This design was run with modified .lib files in place of the original ASAP7 PDK's. Gate delays, capacitances and power were changed (see the excerpt below), so these are not the results of the original ASAP7. The PDK's .lef, .gds and wire RC files are unchanged.

`src/rtl/uart_rx_fifo.sv`:
```
// Receive-side byte FIFO behind the UART receiver: strobe-driven push, FWFT valid/ready pop.
// Overflow flag is sticky when UART_RX_FIFO_STICKY_OVF_EN is defined, otherwise a one-cycle pulse.
module uart_rx_fifo #(
    parameter int DEPTH       = 16,
    parameter int ALMOST_FULL = 12
) (
    input  logic                     clk,
    input  logic                     rst_n,
    input  logic [7:0]               data_in,
    input  logic                     data_ready,
    output logic [7:0]               o_data,
    output logic                     o_valid,
    input  logic                     i_ready,
    output logic [$clog2(DEPTH):0]   o_count,
    output logic                     o_full,
    output logic                     o_almost_full,
    output logic                     o_overflow,
    input  logic                     i_ovf_clr
);
    localparam int AW = $clog2(DEPTH);
    localparam int CW = AW + 1;
    localparam logic [CW-1:0] DEPTH_C = CW'(DEPTH);
    localparam logic [CW-1:0] AF_C    = CW'(ALMOST_FULL);

    logic [7:0]    mem [DEPTH];
    logic [AW-1:0] wr_ptr, rd_ptr;
    logic [CW-1:0] count, count_nxt;
    logic          full, push, pop, drop;

    assign full    = (count == DEPTH_C);
    assign o_valid = (count != '0);
    assign pop     = o_valid && i_ready;
    // A pop frees the slot in the same cycle, so a full FIFO still accepts a byte then.
    assign push    = data_ready && (!full || pop);
    assign drop    = data_ready && full && !pop;
    assign o_data  = mem[rd_ptr];
    assign o_count = count;

    always_comb begin
        count_nxt = count;
        case ({push, pop})
            2'b10:   count_nxt = count + 1'b1;
            2'b01:   count_nxt = count - 1'b1;
            default: count_nxt = count;
        endcase
    end

    // Storage is deliberately not reset.
    always_ff @(posedge clk) begin
        if (push) mem[wr_ptr] <= data_in;
    end

    always_ff @(posedge clk or negedge rst_n) begin
        if (!rst_n) begin
            wr_ptr        <= '0;
            rd_ptr        <= '0;
            count         <= '0;
            o_full        <= 1'b0;
            o_almost_full <= 1'b0;
        end else begin
            if (push) wr_ptr <= wr_ptr + 1'b1;
            if (pop)  rd_ptr <= rd_ptr + 1'b1;
            count         <= count_nxt;
            o_full        <= (count_nxt == DEPTH_C);
            o_almost_full <= (count_nxt >= AF_C);
        end
    end

`ifdef UART_RX_FIFO_STICKY_OVF_EN
    // Set has priority over clear so a drop coinciding with a clear is not lost.
    always_ff @(posedge clk or negedge rst_n) begin
        if (!rst_n)         o_overflow <= 1'b0;
        else if (drop)      o_overflow <= 1'b1;
        else if (i_ovf_clr) o_overflow <= 1'b0;
    end
`else
    logic unused_ovf_clr;
    assign unused_ovf_clr = i_ovf_clr;

    always_ff @(posedge clk or negedge rst_n) begin
        if (!rst_n) o_overflow <= 1'b0;
        else        o_overflow <= drop;
    end
`endif

endmodule

```
`config.mk`:
```
export PLATFORM = asap7
export DESIGN_NAME = uart_rx_fifo
export DESIGN_NICKNAME = d
export VERILOG_FILES = /design/src/rtl/uart_rx_fifo.sv
export SDC_FILE = /design/constraint.sdc
export NUM_CORES = 1
export LEC_CHECK = 0
export BC_NLDM_LIB_FILES = /design/modified/asap7sc7p5t_AO_RVT_FF_nldm_211120.lib /design/modified/asap7sc7p5t_INVBUF_RVT_FF_nldm_220122.lib /design/modified/asap7sc7p5t_OA_RVT_FF_nldm_211120.lib /design/modified/asap7sc7p5t_SIMPLE_RVT_FF_nldm_211120.lib /design/modified/asap7sc7p5t_SEQ_RVT_FF_nldm_220123.lib
export BUFFER_PORTS_ARGS = -buffer_cell BUFx2_ASAP7_75t_R
export CORE_ASPECT_RATIO = 0.5
export CORE_MARGIN = 2
export CORE_UTILIZATION = 56
export CORNER = BC
export CTS_CLUSTER_DIAMETER = 15
export DETAILED_ROUTE_END_ITERATION = 10
export HOLD_SLACK_MARGIN = 10.0
export PLACE_DENSITY = 0.78
export SETUP_SLACK_MARGIN = 5.0
export SYNTH_ARGS = -nofsm -noshare
export SYNTH_HDL_FRONTEND = slang
export SYNTH_SLANG_ARGS = --single-unit
```
`constraint.sdc`:
```
# times in ps, capacitances in fF
create_clock -name clk -period 290 [get_ports clk]
set_clock_uncertainty 10 [all_clocks]
set_input_delay 87 -clock clk [delete_from_list [all_inputs] [get_ports clk]]
set_output_delay 87 -clock clk [all_outputs]
set_load 0.5 [all_outputs]
```
`asap7_excerpts/config.mk`:
```
# From asap7/config.mk (excerpt)
# The design's config.mk overrides what is set with ?=.
export DONT_USE_CELLS          = *x1p*_ASAP7* *xp*_ASAP7*
export DONT_USE_CELLS          += SDF* ICG*
export MIN_ROUTING_LAYER       ?= M2
export MIN_CLK_ROUTING_LAYER   ?= M4
export MAX_ROUTING_LAYER       ?= M7
```
`asap7_excerpts/tech.lef`:
```
# From asap7/lef/asap7_tech_1x_201209.lef (excerpt)
LAYER M1
  TYPE ROUTING ;
  DIRECTION VERTICAL ;
  PITCH 0.036 ;
  WIDTH 0.018 ;
END M1
LAYER M2
  TYPE ROUTING ;
  DIRECTION HORIZONTAL ;
  WIDTH 0.018 ;
  PITCH 0.045 0.036 ;
END M2
LAYER M3
  TYPE ROUTING ;
  DIRECTION VERTICAL ;
  PITCH 0.036 ;
  WIDTH 0.018 ;
END M3
LAYER M4
  TYPE ROUTING ;
  DIRECTION HORIZONTAL ;
  PITCH 0.048 ;
  WIDTH 0.024 ;
END M4
LAYER M5
  TYPE ROUTING ;
  DIRECTION VERTICAL ;
  PITCH 0.048 ;
  WIDTH 0.024 ;
END M5
LAYER M6
  TYPE ROUTING ;
  DIRECTION HORIZONTAL ;
  PITCH 0.064 ;
  WIDTH 0.032 ;
END M6
LAYER M7
  TYPE ROUTING ;
  DIRECTION VERTICAL ;
  PITCH 0.064 ;
  WIDTH 0.032 ;
  TYPE ROUTING ;
  DIRECTION VERTICAL ;
END M7
# From asap7/lef/asap7sc7p5t_28_R_1x_220121a.lef (excerpt)
SITE asap7sc7p5t
  CLASS CORE ;
  SIZE 0.054 BY 0.270 ;
END asap7sc7p5t
```
`asap7_excerpts/setRC.tcl`:
```
# From asap7/setRC.tcl (excerpt)
# Resistance in kohm and capacitance in fF, per um of wire. Final timing uses extracted values instead.
set_layer_rc -layer M2 -resistance 4.62311E-02 -capacitance 1.84542E-01
set_layer_rc -layer M3 -resistance 3.63251E-02 -capacitance 1.53955E-01
set_layer_rc -layer M4 -resistance 2.03083E-02 -capacitance 1.89434E-01
set_layer_rc -layer M5 -resistance 1.93005E-02 -capacitance 1.71593E-01
set_layer_rc -layer M6 -resistance 1.18619E-02 -capacitance 1.76146E-01
set_layer_rc -layer M7 -resistance 1.25311E-02 -capacitance 1.47030E-01
set_wire_rc -signal -resistance 3.23151E-02 -capacitance 1.73323E-01
set_wire_rc -clock -resistance 5.13971E-02 -capacitance 1.44549E-01
```
`asap7_excerpts/modified/cells.lib`:
```
/* modified .lib: these are not the original PDK's values */
/* Excerpt of the modified library that the flow read. It holds, for a selection of cell families,
   the type with the most total area after synthesis (run 1). It also covers part of the worst setup
   path after synthesis (run 1). Delay tables are given for some arcs of that path, cut to the rows
   and columns near its slews and loads. Where several tables fit an arc's edges, the slowest sets
   its delay; tables that set no delay on this path are left out. The other tables are samples, cut
   to their first index points. Units and nominal conditions, the same in each file, are given once.
   Other cells, attributes and tables are omitted. */
/* /design/modified/asap7sc7p5t_AO_RVT_FF_nldm_211120.lib (modified) */
library (asap7sc7p5t_AO_RVT_FF_nldm_211120) {
  delay_model : table_lookup;
  capacitive_load_unit (1,ff);
  leakage_power_unit : "1pW";
  time_unit : "1ps";
  voltage_unit : "1V";
  nom_voltage : 0.77;
  lu_table_template (delay_template_7x7_x1) {
    variable_1 : input_net_transition;
    variable_2 : total_output_net_capacitance;
  }
  cell (AO21x1_ASAP7_75t_R) {
    area : 0.08748;
    leakage_power () {
      value : 89.3965;
    }
    pin (Y) {
      direction : output;
      function : "(A1 * A2) + (B)";
    }
    pin (A1) {
      direction : input;
      capacitance : 0.533207;
    }
    pin (A2) {
      direction : input;
      capacitance : 0.545389;
    }
    pin (B) {
      direction : input;
      capacitance : 0.545638;
    }
  }
  cell (AO32x1_ASAP7_75t_R) {
    area : 0.11664;
    pin (Y) {
      direction : output;
      function : "(A1 * A2 * A3) + (B1 * B2)";
      timing () {
        related_pin : "B1";
        timing_sense : positive_unate;
        timing_type : combinational;
        when : "(A1 * A2 * !A3 * B2)";
        cell_fall (delay_template_7x7_x1) {
          index_1 ("5, 10");
          index_2 ("0.72, 1.44");
          values ( \
            "26.1518, 29.27", \
            "27.8218, 30.9736" \
          );
        }
      }
    }
    pin (A1) {
      direction : input;
      capacitance : 0.478102;
    }
    pin (A2) {
      direction : input;
      capacitance : 0.403974;
    }
    pin (A3) {
      direction : input;
      capacitance : 0.445005;
    }
    pin (B1) {
      direction : input;
      capacitance : 0.417882;
    }
    pin (B2) {
      direction : input;
      capacitance : 0.381057;
    }
  }
}
/* /design/modified/asap7sc7p5t_INVBUF_RVT_FF_nldm_220122.lib (modified) */
library (asap7sc7p5t_INVBUF_RVT_FF_nldm_211120) {
  lu_table_template (delay_template_7x7_x1) {
    variable_1 : input_net_transition;
    variable_2 : total_output_net_capacitance;
  }
  cell (BUFx2_ASAP7_75t_R) {
    area : 0.0729;
    leakage_power () {
      value : 79.1505;
    }
    pin (Y) {
      direction : output;
      function : "A";
      timing () {
        related_pin : "A";
        timing_sense : positive_unate;
        timing_type : combinational;
        cell_fall (delay_template_7x7_x1) {
          index_1 ("5, 10, 20");
          index_2 ("1.44, 2.88, 5.76");
          values ( \
            "9.10867, 10.6117, 13.2063", \
            "10.2224, 11.7267, 14.3013", \
            "12.3478, 13.858, 16.4344" \
          );
        }
      }
    }
    pin (A) {
      direction : input;
      capacitance : 0.646287;
    }
  }
  cell (INVx1_ASAP7_75t_R) {
    area : 0.04374;
    leakage_power () {
      value : 19.8959;
    }
    pin (Y) {
      direction : output;
      function : "!A";
      timing () {
        related_pin : "A";
        timing_sense : negative_unate;
        timing_type : combinational;
        cell_fall (delay_template_7x7_x1) {
          index_1 ("5, 10");
          index_2 ("5.76, 11.52, 23.04");
          values ( \
            "15.4152, 27.9228, 52.8937", \
            "16.8961, 29.3804, 54.3474" \
          );
        }
      }
    }
    pin (A) {
      direction : input;
      capacitance : 0.574321;
    }
  }
}
/* /design/modified/asap7sc7p5t_OA_RVT_FF_nldm_211120.lib (modified) */
library (asap7sc7p5t_OA_RVT_FF_nldm_211120) {
  lu_table_template (delay_template_7x7_x1) {
    variable_1 : input_net_transition;
    variable_2 : total_output_net_capacitance;
  }
  power_lut_template (power_template_7x7_x1) {
    variable_1 : input_transition_time;
    variable_2 : total_output_net_capacitance;
  }
  cell (OA211x2_ASAP7_75t_R) {
    area : 0.11664;
    pin (Y) {
      direction : output;
      function : "(A1 * B * C) + (A2 * B * C)";
      timing () {
        related_pin : "C";
        timing_sense : positive_unate;
        timing_type : combinational;
        when : "(A1 * A2 * B)";
        cell_fall (delay_template_7x7_x1) {
          index_1 ("20, 40");
          index_2 ("1.44, 2.88");
          values ( \
            "23.0049, 25.1092", \
            "28.1131, 30.2188" \
          );
        }
      }
    }
    pin (A1) {
      direction : input;
      capacitance : 0.535754;
    }
    pin (A2) {
      direction : input;
      capacitance : 0.564715;
    }
    pin (B) {
      direction : input;
      capacitance : 0.432647;
    }
    pin (C) {
      direction : input;
      capacitance : 0.442788;
    }
  }
  cell (OA21x2_ASAP7_75t_R) {
    area : 0.10206;
    leakage_power () {
      value : 118.393;
    }
    pin (Y) {
      direction : output;
      function : "(A1 * B) + (A2 * B)";
      internal_power () {
        related_pin : "B";
        when : "(!A1 * A2)";
        rise_power (power_template_7x7_x1) {
          index_1 ("5, 10, 20");
          index_2 ("1.44, 2.88");
          values ( \
            "0.165825, 0.173499", \
            "0.161319, 0.168484", \
            "0.157687, 0.162814" \
          );
        }
      }
    }
    pin (A1) {
      direction : input;
      capacitance : 0.612173;
    }
    pin (A2) {
      direction : input;
      capacitance : 0.642005;
    }
    pin (B) {
      direction : input;
      capacitance : 0.629958;
    }
  }
}
/* /design/modified/asap7sc7p5t_SIMPLE_RVT_FF_nldm_211120.lib (modified) */
library (asap7sc7p5t_SIMPLE_RVT_FF_nldm_250407) {
  lu_table_template (delay_template_7x7) {
    variable_1 : input_net_transition;
    variable_2 : total_output_net_capacitance;
  }
  power_lut_template (power_template_7x7) {
    variable_1 : input_transition_time;
    variable_2 : total_output_net_capacitance;
  }
  cell (AND3x1_ASAP7_75t_R) {
    area : 0.08748;
    cell_leakage_power : 63.8375;
    leakage_power () {
      value : 63.8375;
    }
    pin (Y) {
      direction : output;
      function : "(A * B * C)";
      timing () {
        related_pin : "C";
        timing_sense : positive_unate;
        timing_type : combinational;
        cell_fall (delay_template_7x7) {
          index_1 ("20, 40, 80");
          index_2 ("0.72, 1.44");
          values ( \
            "16.1343, 18.1375", \
            "20.2092, 22.2848", \
            "25.7834, 27.9881" \
          );
        }
      }
    }
    pin (A) {
      direction : input;
      capacitance : 0.627189;
    }
    pin (B) {
      direction : input;
      capacitance : 0.587949;
    }
    pin (C) {
      direction : input;
      capacitance : 0.6196;
    }
  }
  cell (FAx1_ASAP7_75t_R) {
    area : 0.20412;
    cell_leakage_power : 132.341;
    leakage_power () {
      value : 132.341;
    }
    pin (CON) {
      direction : output;
      function : "(!A * !B) + (!A * !CI) + (!B * !CI)";
      timing () {
        related_pin : "CI";
        timing_sense : negative_unate;
        timing_type : combinational;
        when : "(!A * B)";
        cell_rise (delay_template_7x7) {
          index_1 ("10, 20");
          index_2 ("2.88, 5.76, 11.52");
          values ( \
            "17.7102, 27.7487, 47.6656", \
            "19.7685, 29.8436, 49.8208" \
          );
        }
      }
    }
    pin (SN) {
      direction : output;
      function : "(A * B * !CI) + (A * !B * CI) + (!A * B * CI) + (!A * !B * !CI)";
    }
    pin (A) {
      direction : input;
      capacitance : 2.08415;
    }
    pin (B) {
      direction : input;
      capacitance : 2.28682;
    }
    pin (CI) {
      direction : input;
      capacitance : 1.68432;
    }
  }
  cell (NAND2x1_ASAP7_75t_R) {
    area : 0.08748;
    cell_leakage_power : 56.9578;
    leakage_power () {
      value : 56.9578;
    }
    pin (Y) {
      direction : output;
      function : "(!A) + (!B)";
      timing () {
        related_pin : "A";
        timing_sense : negative_unate;
        timing_type : combinational;
        cell_rise (delay_template_7x7) {
          index_1 ("5, 10, 20");
          index_2 ("0.72, 1.44, 2.88");
          values ( \
            "7.75494, 9.7572, 13.6493", \
            "9.39398, 11.4082, 15.3268", \
            "12.2943, 14.6909, 18.764" \
          );
        }
      }
      internal_power () {
        related_pin : "B";
        rise_power (power_template_7x7) {
          index_1 ("5, 10");
          index_2 ("0.72, 1.44, 2.88");
          values ( \
            "0.256402, 0.28033, 0.302224", \
            "0.233854, 0.254614, 0.278761" \
          );
        }
      }
    }
    pin (A) {
      direction : input;
      capacitance : 1.00345;
    }
    pin (B) {
      direction : input;
      capacitance : 1.00491;
    }
  }
  cell (NOR2x1_ASAP7_75t_R) {
    area : 0.08748;
    cell_leakage_power : 27.9825;
    leakage_power () {
      value : 27.9825;
    }
    pin (Y) {
      direction : output;
      function : "(!A * !B)";
    }
    pin (A) {
      direction : input;
      capacitance : 1.29643;
    }
    pin (B) {
      direction : input;
      capacitance : 1.31399;
    }
  }
  cell (NOR3x1_ASAP7_75t_R) {
    area : 0.16038;
    pin (Y) {
      direction : output;
      function : "(!A * !B * !C)";
      timing () {
        related_pin : "B";
        timing_sense : negative_unate;
        timing_type : combinational;
        cell_fall (delay_template_7x7) {
          index_1 ("40, 80");
          index_2 ("1.44, 2.88, 5.76");
          values ( \
            "24.1106, 30.3169, 40.514", \
            "31.5063, 39.4424, 52.6922" \
          );
        }
      }
    }
    pin (A) {
      direction : input;
      capacitance : 1.70792;
    }
    pin (B) {
      direction : input;
      capacitance : 1.66182;
    }
    pin (C) {
      direction : input;
      capacitance : 1.61507;
    }
  }
  cell (OR3x1_ASAP7_75t_R) {
    area : 0.08748;
    cell_leakage_power : 40.7718;
    leakage_power () {
      value : 40.7718;
    }
    pin (Y) {
      direction : output;
      function : "(A) + (B) + (C)";
      timing () {
        related_pin : "A";
        timing_sense : positive_unate;
        timing_type : combinational;
        cell_rise (delay_template_7x7) {
          index_1 ("5, 10");
          index_2 ("0.72, 1.44");
          values ( \
            "7.08973, 8.56693", \
            "8.08846, 9.56753" \
          );
        }
      }
    }
    pin (A) {
      direction : input;
      capacitance : 0.804045;
    }
    pin (B) {
      direction : input;
      capacitance : 0.75422;
    }
    pin (C) {
      direction : input;
      capacitance : 0.79491;
    }
  }
  cell (TIEHIx1_ASAP7_75t_R) {
    area : 0.04374;
    cell_leakage_power : 0.484314;
    leakage_power () {
      value : 0.484314;
    }
    pin (H) {
      direction : output;
      function : "1";
    }
  }
  cell (XNOR2x2_ASAP7_75t_R) {
    area : 0.16038;
    cell_leakage_power : 152.821;
    leakage_power () {
      value : 152.821;
    }
    pin (Y) {
      direction : output;
      function : "(A * B) + (!A * !B)";
      timing () {
        related_pin : "A";
        timing_sense : non_unate;
        timing_type : combinational;
        cell_rise (delay_template_7x7) {
          index_1 ("5, 10");
          index_2 ("1.44, 2.88");
          values ( \
            "16.1735, 17.9421", \
            "17.0747, 18.8475" \
          );
        }
      }
    }
    pin (A) {
      direction : input;
      capacitance : 1.28787;
    }
    pin (B) {
      direction : input;
      capacitance : 1.20706;
    }
  }
}
/* /design/modified/asap7sc7p5t_SEQ_RVT_FF_nldm_220123.lib (modified) */
library (asap7sc7p5t_SEQ_RVT_FF_nldm_220123) {
  lu_table_template (delay_template_7x7) {
    variable_1 : input_net_transition;
    variable_2 : total_output_net_capacitance;
  }
  power_lut_template (passive_power_template_7x1) {
    variable_1 : input_transition_time;
  }
  cell (DFFHQNx1_ASAP7_75t_R) {
    area : 0.2916;
    leakage_power () {
      value : 94.9397;
    }
    pin (QN) {
      direction : output;
      function : "IQN";
      timing () {
        related_pin : "CLK";
        timing_sense : non_unate;
        timing_type : rising_edge;
        cell_rise (delay_template_7x7) {
          index_1 ("5, 10, 20");
          index_2 ("0.72, 1.44, 2.88");
          values ( \
            "39.1557, 43.02, 49.3382", \
            "40.9802, 44.7984, 51.1238", \
            "43.9544, 47.821, 54.138" \
          );
        }
      }
    }
    pin (CLK) {
      direction : input;
      capacitance : 0.448929;
      internal_power () {
        when : "(!D * !QN)";
        fall_power (passive_power_template_7x1) {
          index_1 ("5, 10, 20");
          values ( \
            "0.802932, 0.796451, 0.790682" \
          );
        }
      }
    }
    pin (D) {
      direction : input;
      capacitance : 0.534361;
    }
    ff (IQN,IQNN) {
      clocked_on : "CLK";
      next_state : "!D";
    }
  }
}
```
The following results are with the modified .lib, not the original.
After elaboration in Yosys (flattened, before gate mapping)
Memories as Yosys holds them, arrays and structs flattened.
Cells that the tools add are included.
{"block": "word_totals", "register_bits": 16, "memories": 1, "input_bits": 13, "out_inout_bits": 17, "ramBits": 128}
{"block": "op_classes", "addsub": 4, "eq_ne": 4, "mux": 3, "reduce_logical": 8, "n_lt_le_gt_ge": 1}
{"name": "mem", "words": 16, "width": 8, "rd": 1, "rd_ports_with_merged_regs": 0, "wr": 1, "line_no": "25", "source": "logic [7:0] mem [DEPTH];"}
{"cell": "5-bit == test, second input constant", "n": 2}
{"cell": "5-bit one-hot mux with 2 select lines", "n": 1}
{"cell": "4-bit by 1-bit adder with 4-bit output, second input constant", "n": 2}
{"cell": "5-bit by 1-bit adder with 5-bit output, second input constant", "n": 1}
{"cell": "5-bit by 4-bit >= comparator with 1-bit output, second input constant", "n": 1}
{"cell": "5-bit nonzero test", "n": 1}
{"cell": "5-bit by 1-bit subtractor with 5-bit output, second input constant", "n": 1}
{"cell": "1-bit logical AND", "n": 4}
{"cell": "2-bit by 1-bit == test with 1-bit output, second input constant", "n": 1}
{"cell": "2-bit == test, second input constant", "n": 1}
{"cell": "1-bit logical NOT", "n": 2}
{"cell": "1-bit two-way mux", "n": 2}
{"cell": "1-bit logical OR", "n": 1}

Depth between registers and ports, before layout
Gate-level depths: netlist (run 1).
{"block": "logic_depth", "ltp_word": 7, "depth_mapped": 11}

Worst setup path before layout (run 1)
No wires, ideal clock.
{"block": "synth_timing", "kind": "input port to flip-flop", "startpoint": "input data_ready", "endpoint": "register o_almost_full", "path_stages": 10, "path_buffers": 2, "arrival_time_ps": 286.8, "setup_time_ps": 6.5, "t_required_ps": 273.5, "setup_slack_ps": -13.2, "cell_sequence": "INVx1 -> OA211x2 -> BUFx2 -> FAx1 -> NOR3x1 -> AND3x1 -> AO32x1 -> AO21x1 -> BUFx3 -> AO21x2"}
{"block": "synth_via", "elab_chain_cells": 4, "elab_cells_between_ends": 5}
{"element": "start: declaration", "line_no": "10", "source": "input logic data_ready,"}
{"element": "1-bit logical AND *", "line_no": "34", "source": "assign push = data_ready && (!full || pop);"}
{"element": "2-bit by 1-bit == test with 1-bit output / 2-bit == test (equally long branches)", "line_no": "41", "source": "case ({push, pop})"}
{"element": "5-bit one-hot mux with 2 select lines *", "line_no": "41"}
{"element": "via count_nxt[4]", "line_no": "27", "source": "logic [CW-1:0] count, count_nxt;"}
{"element": "5-bit by 4-bit >= comparator with 1-bit output *", "line_no": "65", "source": "o_almost_full <= (count_nxt >= AF_C);"}
{"element": "end signal: assignment", "line_no": "65"}
{"element": "end: declaration", "line_no": "16", "source": "output logic o_almost_full,"}
The timed path passes the listed nets; every way through them passes the cells marked *.
A chain may end at the register's enable or synchronous reset.

Final worst setup path (run 1)
{"block": "layout_timing", "startpoint": "register rd_ptr[0]", "endpoint": "output o_data[4]"}
{"block": "layout_via", "elab_chain_cells": 1}
{"element": "start: declaration", "line_no": "26", "source": "logic [AW-1:0] wr_ptr, rd_ptr;"}
{"element": "start signal: assignment", "line_no": "62", "source": "if (pop) rd_ptr <= rd_ptr + 1'b1;"}
{"element": "memory 16 x 8 bit"}
{"element": "end: declaration", "line_no": "11", "source": "output logic [7:0] o_data,"}
No other way between the ends.

Use of the excerpt's cells after synthesis (run 1)
{"cell_type": "DFFHQNx1", "n": 128, "area_um2": 37.325}
{"cell_type": "NAND2x1", "n": 132, "area_um2": 11.547}
{"cell_type": "OA21x2", "n": 81, "area_um2": 8.267}
{"cell_type": "OA211x2", "n": 58, "area_um2": 6.765}
{"cell_type": "NOR2x1", "n": 68, "area_um2": 5.949}
{"cell_type": "AO21x1", "n": 65, "area_um2": 5.686}
{"cell_type": "BUFx2", "n": 61, "area_um2": 4.447}
{"cell_type": "INVx1", "n": 83, "area_um2": 3.630}
{"cell_type": "OR3x1", "n": 28, "area_um2": 2.449}
{"cell_type": "AND3x1", "n": 16, "area_um2": 1.400}
{"cell_type": "XNOR2x2", "n": 8, "area_um2": 1.283}
{"cell_type": "FAx1", "n": 1, "area_um2": 0.204}
{"cell_type": "NOR3x1", "n": 1, "area_um2": 0.160}
{"cell_type": "AO32x1", "n": 1, "area_um2": 0.117}
{"cell_type": "TIEHIx1", "n": 1, "area_um2": 0.044}
{"cell_type": "types not in the excerpt (20)", "n": 85, "area_um2": 14.245}
{"cell_type": "all cells", "n": 817, "area_um2": 103.518}

Slew, load and delay along the worst setup path after synthesis (run 1)
No wires, ideal clock.
{"block": "synth_launch", "kind": "input port to flip-flop", "port_arrival_ps": 87.0}
{"cell_type": "INVx1", "pins": "A -> Y", "edge_in_out": "rise -> fall", "input_slew_ps": 0.0, "output_load_fF": 7.16, "cell_delay_ps": 17.0, "out_arrival_ps": 104.0}
{"cell_type": "OA211x2", "pins": "C -> Y", "edge_in_out": "fall -> fall", "input_slew_ps": 33.9, "output_load_fF": 0.65, "cell_delay_ps": 25.4, "out_arrival_ps": 129.4}
{"cell_type": "BUFx2", "pins": "A -> Y", "edge_in_out": "fall -> fall", "input_slew_ps": 6.8, "output_load_fF": 4.84, "cell_delay_ps": 12.8, "out_arrival_ps": 142.2}
{"cell_type": "FAx1", "pins": "CI -> CON", "edge_in_out": "fall -> rise", "input_slew_ps": 10.3, "output_load_fF": 4.54, "cell_delay_ps": 23.5, "out_arrival_ps": 165.7}
{"cell_type": "NOR3x1", "pins": "B -> Y", "edge_in_out": "rise -> fall", "input_slew_ps": 45.1, "output_load_fF": 1.80, "cell_delay_ps": 26.7, "out_arrival_ps": 192.4}
{"cell_type": "AND3x1", "pins": "C -> Y", "edge_in_out": "fall -> fall", "input_slew_ps": 28.9, "output_load_fF": 0.42, "cell_delay_ps": 17.1, "out_arrival_ps": 209.5}
{"cell_type": "AO32x1", "pins": "B1 -> Y", "edge_in_out": "fall -> fall", "input_slew_ps": 6.1, "output_load_fF": 0.55, "cell_delay_ps": 25.8, "out_arrival_ps": 235.2}
{"cell_type": "AO21x1", "pins": "B -> Y", "edge_in_out": "fall -> fall", "input_slew_ps": 10.6, "output_load_fF": 0.78, "cell_delay_ps": 21.0, "out_arrival_ps": 256.2}
{"cell_type": "BUFx3", "pins": "A -> Y", "edge_in_out": "fall -> fall", "input_slew_ps": 9.8, "output_load_fF": 1.66, "cell_delay_ps": 9.5, "out_arrival_ps": 265.7}
{"cell_type": "AO21x2", "pins": "B -> Y", "edge_in_out": "fall -> fall", "input_slew_ps": 4.2, "output_load_fF": 0.53, "cell_delay_ps": 21.1, "out_arrival_ps": 286.8}
{"block": "synth_capture", "arrival_time_ps": 286.8, "t_required_ps": 273.5, "setup_slack_ps": -13.2}

The following results are with the modified .lib, not the original.
==> run metrics, run 1 <==
first-pass detailed-route iteration total=4; Yosys reg bits=144; Placer Congestion=0.5541; htree depth=4; routed length on M4=220 µm; reg2reg start=o_count[0]; R2R Path End=o_full; worst path bufs/invs=4; number of CTS-inserted buffers=17; core box area=181.2 µm²; Crit Path Max Fanout=36; DRC viols=0; CP max stage delay=44 ps; max_cap viols=0; worst rel slew slack=0.7131; CTS Buffer Depth=2; top post-synthesis cells by area=DFFHQNx1, NAND2x1, OA21x2; Worst R2R Setup Slack=37 ps; Post-Place Setup Slack=11.95 ps; crit-path most repeated cell=BUFx12f; GRT overflow=0; CP Data Required Time=193 ps; violated checks=setup timing; FF-to-FF path depth=8; Fmax=3093 MHz; Seq. cell area=43.39 µm²; Fill cells=903; Unique masters post-synth=35; first-iteration detailed-routing DRC count=188; Placed Area=105.5 µm²; Synth Instances=817; Synth Warn #=1; sequential share of the synthesized area=0.4192; clock root buffer master=BUFx4; Final ANT Viol Nets=0; Worst path slowest cell=DFFASRHQNx1; first-pass GRT wire length=2.967 mm; WL final=1.906 mm; CP startpoint kind=flip-flop; Syn Area/Cell=0.1267 µm²; Routed M3 length=887 µm; multi-input logic area=51.18 µm²; setup ws final=-33.28 ps; fin. max-slew vios=0; final worst path period need=323.3 ps; Die W=23.23 µm; Initial Util=0.5714; cell area after layout=113.0 µm²; # nets final=868; top cells by count, synth=NAND2x1, DFFHQNx1, INVx1, OA21x2, NOR2x1; count leader, synth=NAND2x1; Vias=6,909; Critical Path AT=226 ps; worst-skew pair later-pin latency=42 ps; critical path type=reg2out; die footprint=316.2 µm²; HP Class=in2async; ys flop type=DFFHQNx1; Synth Cell Area=103.5 µm²; per-cell routed wire length=2.036 µm; outcome=finished with violations; CTS tree=built; Syn-to-layout area delta=9.169%; PwrDens=40,920 nW/µm²; RSZ-0062 raised after global routing=true; Ports=30; fraction of layout cells with a size suffix above 1=0.3453; cell taking the most area after synthesis=DFFHQNx1; clock sink count=144; Final Hold Fails=0; Hold Buf Count CTS=0; Pleak=54.61 nW; Worst Tran Pin Value=91.80 ps; M2 wire length=752 µm; row cnt=35; final worst path period share=1.115; largest net degree at the start of global routing=37; DR vias/cell=7.381; I/O Buffers=28; post-DP HPWL=1.224 mm; Synth top area share=0.3606; final setup violation count=8; Peak supply drop=0.009985 V; Tot GR Track Use=0.07339; async set-or-reset flop fraction in the synthesized netlist=0.1111; crit path cell chain=BUFx3 > BUFx12f > BUFx12f > NAND2x1 > OA211x2 > OR3x1 > AND3x1 > AO21x1 > BUFx2; antenna cells=0; vias in the first global route=6,117; Worst path top cell family by delay=flip-flops; critical path endpoint category=output pin; Die Y=13.61 µm; Clk pin slew, worst setup/hold paths=7 ps
## logic make-up (layout without fill, tap and decap cells)
| family | after synthesis | after routing | synth area share |
|---|---|---|---|
| other | 1 | 16 | 0.0004225 |
| AO/OA/AOI/OAI | 240 | 240 | 0.2380 |
| adder cells (fa/ha/maj) | 1 | 1 | 0.001972 |
| AND/OR/NAND/NOR | 270 | 270 | 0.2352 |
| buffers and inverters | 152 | 186 | 0.09127 |
| XOR/XNOR | 9 | 9 | 0.01394 |
| flip-flops | 144 | 144 | 0.4192 |
## worst max path at each step
stage	startpoint	to	slack [ps]	cells after the start
after floorplan	data_ready	o_almost_full	4	10
after global placement	rd_ptr[0]	o_data[7]	15	8
after detailed placement	rd_ptr[0]	o_data[7]	12	8
after CTS	rd_ptr[0]	o_data[1]	-26	8
after global routing	rd_ptr[0]	o_data[1]	-33	10
final	rd_ptr[0]	o_data[4]	-33	9
## final cells by class
| cell class | count | share of cell area |
|---|---|---|
| multi-input combinational | 520 | 0.4528 |
| sequential | 144 | 0.3839 |
| timing repair buffer | 72 | 0.06489 |
| clock buffer | 19 | 0.03238 |
| inverter | 83 | 0.03238 |
| tap | 70 | 0.01806 |
| clock inverter | 12 | 0.009289 |
| tie | 16 | 0.006193 |
## layer usage
layer	part of all wire	vias up	GRT usage
M5	0.024	0	0.01717
M7	0	-	0
M1	-	2742	-
M4	0.12	45	0.02963
M2	0.39	3727	0.1690
M6	0	0	0
M3	0.47	395	0.1420
## flip-flops by register name (all words and copies together) (netlist names)
register	flops
o_overflow	1
o_count	5
mem	128
o_almost_full	1
wr_ptr	4
o_full	1
rd_ptr	4
## layout by cell type (no fill, tap or decap), types with 8 or more instances in the layout
| master | netlist | layout |
|---|---|---|
| OR3x1 | 28 | 28 |
| DFFASRHQNx1 | 16 | 16 |
| NAND2x2 | 0 | 8 |
| DFFHQNx1 | 128 | 128 |
| TIEHIx1 | 1 | 16 |
| BUFx2 | 61 | 28 |
| BUFx10 | 0 | 16 |
| AO21x2 | 27 | 27 |
| INVx1 | 83 | 82 |
| BUFx3 | 2 | 30 |
| AND3x1 | 16 | 16 |
| AO21x1 | 65 | 65 |
| NAND2x1 | 132 | 124 |
| NOR2x1 | 68 | 67 |
| OA211x2 | 58 | 58 |
| XNOR2x2 | 8 | 8 |
| OA21x2 | 81 | 81 |
## stage by stage
step           instances  total power (W)  setup TNS (ps)    util  hold WS [ps]
5_1_grt              936         0.004776          -250.0  0.6238         26.45
3_3_place_gp         892         0.003818               0  0.5821         35.23
3_5_place_dp         892         0.003840               0  0.5821         34.98
4_1_cts              934         0.004587          -191.7  0.6194         27.16
2_1_floorplan        832         0.003581               0       -         34.26
6_report             936         0.004625          -232.6  0.6238         28.34
## where the power goes
part | switching [W] | total (W) | leakage, nW | internal (W)
Clock | 0.000295 | 0.000634 | 3.61 | 0.000339
Sequential | 0.000318 | 0.00193 | 13.1 | 0.00161
Combinational | 0.000969 | 0.00206 | 37.9 | 0.00109
## repair_timing
item / CTS / global route
setup buffers: 8 / 1
cloned: 3 / 1
pin swaps: 4 / 6
gates resized for setup: 24 / 11
setup endpoints to repair: 8 / 9
Note: power is estimated with default switching activity, not from simulation.
==> run 2, diff against run 1 <==
--- a/config.mk
+++ b/config.mk
@@ -9,12 +9,12 @@
 export BUFFER_PORTS_ARGS = -buffer_cell BUFx2_ASAP7_75t_R
 export CORE_ASPECT_RATIO = 0.5
 export CORE_MARGIN = 2
-export CORE_UTILIZATION = 56
+export CORE_UTILIZATION = 31
 export CORNER = BC
 export CTS_CLUSTER_DIAMETER = 15
 export DETAILED_ROUTE_END_ITERATION = 10
 export HOLD_SLACK_MARGIN = 10.0
-export PLACE_DENSITY = 0.78
+export PLACE_DENSITY = 0.5
 export SETUP_SLACK_MARGIN = 5.0
 export SYNTH_ARGS = -nofsm -noshare
 export SYNTH_HDL_FRONTEND = slang
==> constraint.sdc (replaced) <==
# times in ps, capacitances in fF
create_clock -name clk -period 290 [get_ports clk]
set_clock_uncertainty 10 [all_clocks]
set_input_delay 87 -clock clk [delete_from_list [all_inputs] [get_ports clk]]
set_output_delay 87 -clock clk [all_outputs]
set_load 5 [all_outputs]
The following results are with the modified .lib, not the original.
==> run metrics, run 2 (synthesis results as in run 1) <==
Fmax=3090 MHz (about the same); Hold Buf Count CTS=0 (unchanged); Ports=30 (unchanged); Placer Congestion=0.5377 (-3.0%); commonest non-fill, non-tap cell in the layout=NAND2x1; CP Data Required Time=193 ps (about the same); clock root buffer master=BUFx8; final core utilization=0.3606 (-0.2632); CTS tree=built; worst rel slew slack=0.7662 (+0.05312); Final ANT Viol Nets=0 (unchanged); Die Y=16.92 µm (+24%); Clk pin slew, worst setup/hold paths=7 ps (about the same); Final Hold Fails=0 (unchanged); post-DP HPWL=1.420 mm (+16%); number of CTS-inserted buffers=17 (unchanged); Pleak=58.14 nW (+6.5%); die footprint=505.0 µm² (+60%); crit-path most repeated cell=AO21x1; HP Class=in2async; critical path endpoint category=output pin; violated checks=setup timing; final setup violation count=8 (unchanged); row cnt=47 (+34%); htree depth=4 (unchanged); Initial Util=0.3167 (-0.2547); antenna cells=0 (unchanged); critical path type=reg2out; first-pass detailed-route iteration total=3 (-1); Worst Tran Pin Value=74.81 ps (-17.00 ps); Vias=6,923 (+0.20%); first-iteration detailed-routing DRC count=108 (-43%); Post-Place Setup Slack=7.961 ps (-3.984 ps); final worst path period need=323.6 ps (+0.3138 ps); Syn-to-layout area delta=13.86%; Die W=29.84 µm (+28%); WHS=28.49 ps (+0.1453 ps); fraction of layout cells with a size suffix above 1=0.3447 (-0.0005944); core box area=326.9 µm² (+80%); crit path cell chain=BUFx8 > BUFx6f > BUFx4f > OA211x2 > AO21x1 > AO21x1 > AO21x1 > BUFx3; vias in the first global route=6,153 (+0.59%); Critical Path AT=227 ps (about the same); first-pass GRT wire length=3.414 mm (+15%); DRC viols=0 (unchanged); reg2reg start=o_count[3]; per-cell routed wire length=2.246 µm (+10%); PwrDens=43,170 nW/µm² (+5.5%); # nets final=883 (+1.7%); clock sink count=144 (unchanged); Critical Path Source=rd_ptr[0]; max reg flops=128 (unchanged); DR vias/cell=6.923 (-6.2%); final worst path period share=1.116 (about the same); Tot GR Track Use=0.05441 (-0.01898); fin. max-slew vios=0 (unchanged); Sum Neg Setup Slack=-247.9 ps (-15.35 ps); outcome=finished with violations; Worst path top cell family by delay=compound AO/OA/AOI/OAI gates; Worst path slowest cell=DFFASRHQNx1; Biggest register=mem; setup ws final=-33.59 ps (-0.3138 ps); CP max stage delay=46 ps (about the same); RSZ-0062 raised after global routing=true; CTS Buffer Depth=2 (unchanged); commonest cells after routing, fill and taps aside=NAND2x1, DFFHQNx1, INVx1; Post-Layout Cell Count=1,000 (+6.8%); WL final=2.246 mm (+18%); worst-skew pair later-pin latency=42 ps (about the same); GRT overflow=0 (unchanged); Peak supply drop=0.009112 V (-8.7%); Crit Path Max Fanout=7 (-81%); largest net degree at the start of global routing=26 (-30%); worst path bufs/invs=4 (unchanged); max_cap viols=0 (unchanged); placed cell count=947 (+6.2%); CP startpoint kind=flip-flop; I/O Buffers=28 (unchanged)
[run 2: cell types whose count changed in the layout (fill, tap and decap cells not counted), moves of 4 or more]
| cell | before | now |
|---|---|---|
| BUFx8 | 1 | 5 |
| INVx1 | 82 | 86 |
| BUFx3 | 30 | 46 |
| NAND2x1 | 124 | 131 |
| NAND2x2 | 8 | 1 |
| BUFx10 | 16 | 0 |
| BUFx16f | 0 | 16 |
| BUFx2 | 28 | 20 |
| INVx4 | 4 | 0 |
| BUFx4f | 2 | 10 |
[run 2: power by group]
part / switching [W] / internal (W)
clock: 0.000321 / 0.000570
sequential: 0.000294 / 0.00162
combinational: 0.00113 / 0.00115
[run 2: worst paths after layout]
check                              to  slack [ps]  cells after the start
min in group clk            mem[3][3]          35                      2
hold / removal             o_count[4]          28                      1
setup / recovery            o_data[6]         -34                      8
setup reg to reg               o_full          36                      8
max in group asynchronous   wr_ptr[3]         223                      1
hold reg to reg             mem[3][3]          35                      2
[run 2: layout make-up]
cell class / instances / area [µm²]
Fill cell: 1597 / 209.0
Multi-Input combinational cell: 520 / 50.77
Sequential cell: 144 / 43.39
Timing Repair Buffer: 87 / 9.142
Clock buffer: 26 / 6.474
Inverter: 83 / 3.660
Tap cell: 118 / 3.441
Tie cell: 16 / 0.6998
Clock inverter: 6 / 0.2916
[run 2: metrics by stage]
step	area, µm²	power [W]
global route	117.9	0.005260
detailed placement	107.6	0.004011
global placement	107.6	0.004004
finish	117.9	0.005089
CTS	117.7	0.005109
floorplan	104.2	0.003698
[run 2: metal layers]
metal  track usage  wire, µm
M2          0.1288       989
M3          0.1057      1059
M4         0.01422       135
M5         0.01535        61
M6               0         0
M7               0         0
[run 2: timing repair]
action	in CTS	in global routing
gates resized for setup	32	2
setup buffers	16	0
pin swaps	7	3
setup endpoints to repair	9	8
hold endpoints to repair	0	0
gates cloned	4	1
==> run 3, diff against run 2 <==
--- a/config.mk
+++ b/config.mk
@@ -5,10 +5,11 @@
 export SDC_FILE = /design/constraint.sdc
 export NUM_CORES = 1
 export LEC_CHECK = 0
+export ABC_AREA = 1
 export BC_NLDM_LIB_FILES = /design/modified/asap7sc7p5t_AO_RVT_FF_nldm_211120.lib /design/modified/asap7sc7p5t_INVBUF_RVT_FF_nldm_220122.lib /design/modified/asap7sc7p5t_OA_RVT_FF_nldm_211120.lib /design/modified/asap7sc7p5t_SIMPLE_RVT_FF_nldm_211120.lib /design/modified/asap7sc7p5t_SEQ_RVT_FF_nldm_220123.lib
 export BUFFER_PORTS_ARGS = -buffer_cell BUFx2_ASAP7_75t_R
 export CORE_ASPECT_RATIO = 0.5
-export CORE_MARGIN = 2
+export CORE_MARGIN = 1
 export CORE_UTILIZATION = 31
 export CORNER = BC
 export CTS_CLUSTER_DIAMETER = 15
The following results are with the modified .lib, not the original.
==> run metrics, run 3 <==
outcome=finished with violations; violated checks=setup timing; commonest non-fill, non-tap cell in the layout=NAND2x1; WHS=30.78 ps (+2.293 ps); clock root buffer master=BUFx8; Initial Util=0.3150 (-0.001659); PwrDens=42,450 nW/µm² (-1.7%); GRT overflow=0 (unchanged); R2R Path End=mem[15][1]; Synth Warn #=1 (unchanged); die footprint=412.7 µm² (-18%); power share of the clock group=0.190 (+0.015); Tot GR Track Use=0.06707 (+0.01265); Final Hold Fails=0 (unchanged); reg2reg start=o_count[1]; critical path type=reg2out; CP Data Required Time=193 ps (about the same); setup ws final=-22.76 ps (+10.84 ps); largest net degree at the start of global routing=22 (-15%); FF-to-FF path depth=7 (-1); Worst Tran Pin Value=85.52 ps (+10.71 ps); final core utilization=0.3524 (-0.008182); Crit Path Max Fanout=5 (-2); Critical Path AT=216 ps (-11 ps); fin. max-slew vios=0 (unchanged); I/O Buffers=28 (unchanged); HP Class=in2async; Biggest register=mem; Peak supply drop=0.007508 V (-18%); DR vias/cell=6.936 (+0.19%); clock sink count=144 (unchanged); sequential power share=0.378 (+0.003); Placer Congestion=0.5505 (+2.4%); DRC viols=0 (unchanged); first-pass detailed-route iteration total=4 (+1); placed cell count=932 (-1.6%); commonest cells after routing, fill and taps aside=NAND2x1, OA21x2, DFFHQNx1; per-cell routed wire length=2.307 µm (+2.7%); Hold Buf Count CTS=0 (unchanged); Die Y=14.87 µm (-12%); Ports=30 (unchanged); Pleak=54.82 nW (-5.7%); Psw=0.001742 W (-0.29%); CTS Buffer Depth=2 (unchanged); first-pass GRT wire length=3.363 mm (-1.5%); fraction of layout cells with a size suffix above 1=0.3431 (-0.001580); max reg flops=128 (unchanged); async set-or-reset flop fraction in the synthesized netlist=0.1111 (unchanged); worst-skew pair later-pin latency=41 ps (about the same); Cell Int Power=0.003138 W (-6.1%); final worst path period need=312.8 ps (-10.84 ps); top cells by count, synth=NAND2x1, OA21x2, DFFHQNx1, INVx1, BUFx2; ys flop type=DFFHQNx1; Clk pin slew, worst setup/hold paths=6 ps (about the same); first-iteration detailed-routing DRC count=187 (+73%); htree depth=4 (unchanged); Yosys reg bits=144 (unchanged); core box area=326.2 µm² (-0.21%); Vias=6,742 (-2.6%); vias in the first global route=5,891 (-4.3%); Unique masters post-synth=30 (-14%); Syn Area/Cell=0.1281 µm² (+1.1%); count leader, synth=NAND2x1; Final ANT Viol Nets=0 (unchanged); WL final=2.242 mm (-0.18%); number of CTS-inserted buffers=17 (unchanged); worst rel slew slack=0.7327 (-0.03348); Die W=27.75 µm (-7.0%); RSZ-0062 raised after global routing=true; Post-Layout Cell Count=972 (-2.8%); post-DP HPWL=1.476 mm (+3.9%); CP startpoint kind=flip-flop; row cnt=47 (unchanged); # nets final=855 (-3.2%); Synth Cell Area=102.8 µm² (-0.73%); Synth top area share=0.3632 (+0.002660); Worst R2R Setup Slack=45 ps (+8 ps); final setup violation count=8 (unchanged); Synth Instances=802 (-1.8%); CTS tree=built; top post-synthesis cells by area=DFFHQNx1, NAND2x1, OA21x2; cell taking the most area after synthesis=DFFHQNx1; combinational group share of total power=0.432 (-0.017); sequential share of the synthesized area=0.4222 (+0.003093); critical path endpoint category=output pin; max_cap viols=0 (unchanged); Syn-to-layout area delta=11.86%; final worst path period share=1.078 (-0.03737); Fmax=3197 MHz (+3.5%); antenna cells=0 (unchanged); sw frac=0.3570 (+0.01367)
## run 3: kinds of logic after synthesis
family	Yosys count	share of synthesized area
fa+ha+maj	1	0.001986
simple gates	237	0.2100
flops	144	0.4222
other cells	1	0.0004257
compound gates	244	0.2554
buf+inv	163	0.09123
xor+xnor	12	0.01873
## run 3: critical path: stages, from the launching register on
cell and delay (ps):
DFFASRHQNx1 49, BUFx3 16, NAND2x2 11, INVx4 9, BUFx6f 10, AO21x1 17, AO221x1 29, INVx1 11
OAI22x1 7, BUFx3 11
## run 3: metrics by stage
stage	total power, W	worst slack (ps)	instance area (µm²)	setup TNS (ps)
after floorplan	0.003539	3.095	103.4	0
after global placement	0.003886	4.302	106.6	0
after detailed placement	0.003890	3.009	106.6	0
after CTS	0.004891	-27.19	114.7	-200.5
after global routing	0.005046	-32.05	114.9	-233.7
final	0.004880	-22.76	114.9	-165.7
## run 3: cell type report
class | instances | area [µm²]
clock buffers | 27 | 6.648
fillers | 1536 | 211.2
multi-input cells | 494 | 50.08
inverters | 110 | 4.986
tie cells | 16 | 0.6998
well taps | 118 | 3.441
clock inverters | 5 | 0.4228
repair buffers | 58 | 5.278
flip-flops and latches | 144 | 43.39
## run 3: power groups by stage
| stage | clock network, W | logic (W) | registers (W) |
|---|---|---|---|
| 3_5_place_dp | 0 | 0.00203 | 0.00186 |
| 5_1_grt | 0.000965 | 0.00222 | 0.00186 |
| 3_3_place_gp | 0 | 0.00203 | 0.00186 |
| 2_1_floorplan | 0 | 0.00170 | 0.00183 |
| 4_1_cts | 0.000941 | 0.00211 | 0.00184 |
| 6_report | 0.000928 | 0.00211 | 0.00184 |
## run 3: worst max-delay path by stage
stage                     depth (start not counted)        end       from
final                                             9  o_data[1]  rd_ptr[0]
after global routing                              9  o_data[6]  rd_ptr[0]
after CTS                                         9  o_data[7]  rd_ptr[0]
after detailed placement                          8  o_data[2]  rd_ptr[0]
after global placement                            8  o_data[2]  rd_ptr[0]
after floorplan                                   8  o_data[6]  rd_ptr[1]
## run 3: timing repair
action / CTS / global route
gates resized for setup: 15 / 7
pin swaps: 11 / 12
endpoints found under the hold margin: 0 / 0
setup buffers: 6 / 2
cloned: 1 / 0
setup endpoints to repair: 8 / 8
## run 3: per-layer routing
| layer | vias to the layer above | part of all wire | track usage | wire, µm |
|---|---|---|---|---|
| M1 | 2654 | - | - | - |
| M2 | 3795 | 0.49 | 0.1767 | 1095 |
| M3 | 255 | 0.43 | 0.1159 | 971 |
| M4 | 38 | 0.058 | 0.01967 | 129 |
| M5 | 0 | 0.021 | 0.01660 | 46 |
| M6 | 0 | 0 | 0 | 0 |
| M7 | - | 0 | 0 | 0 |
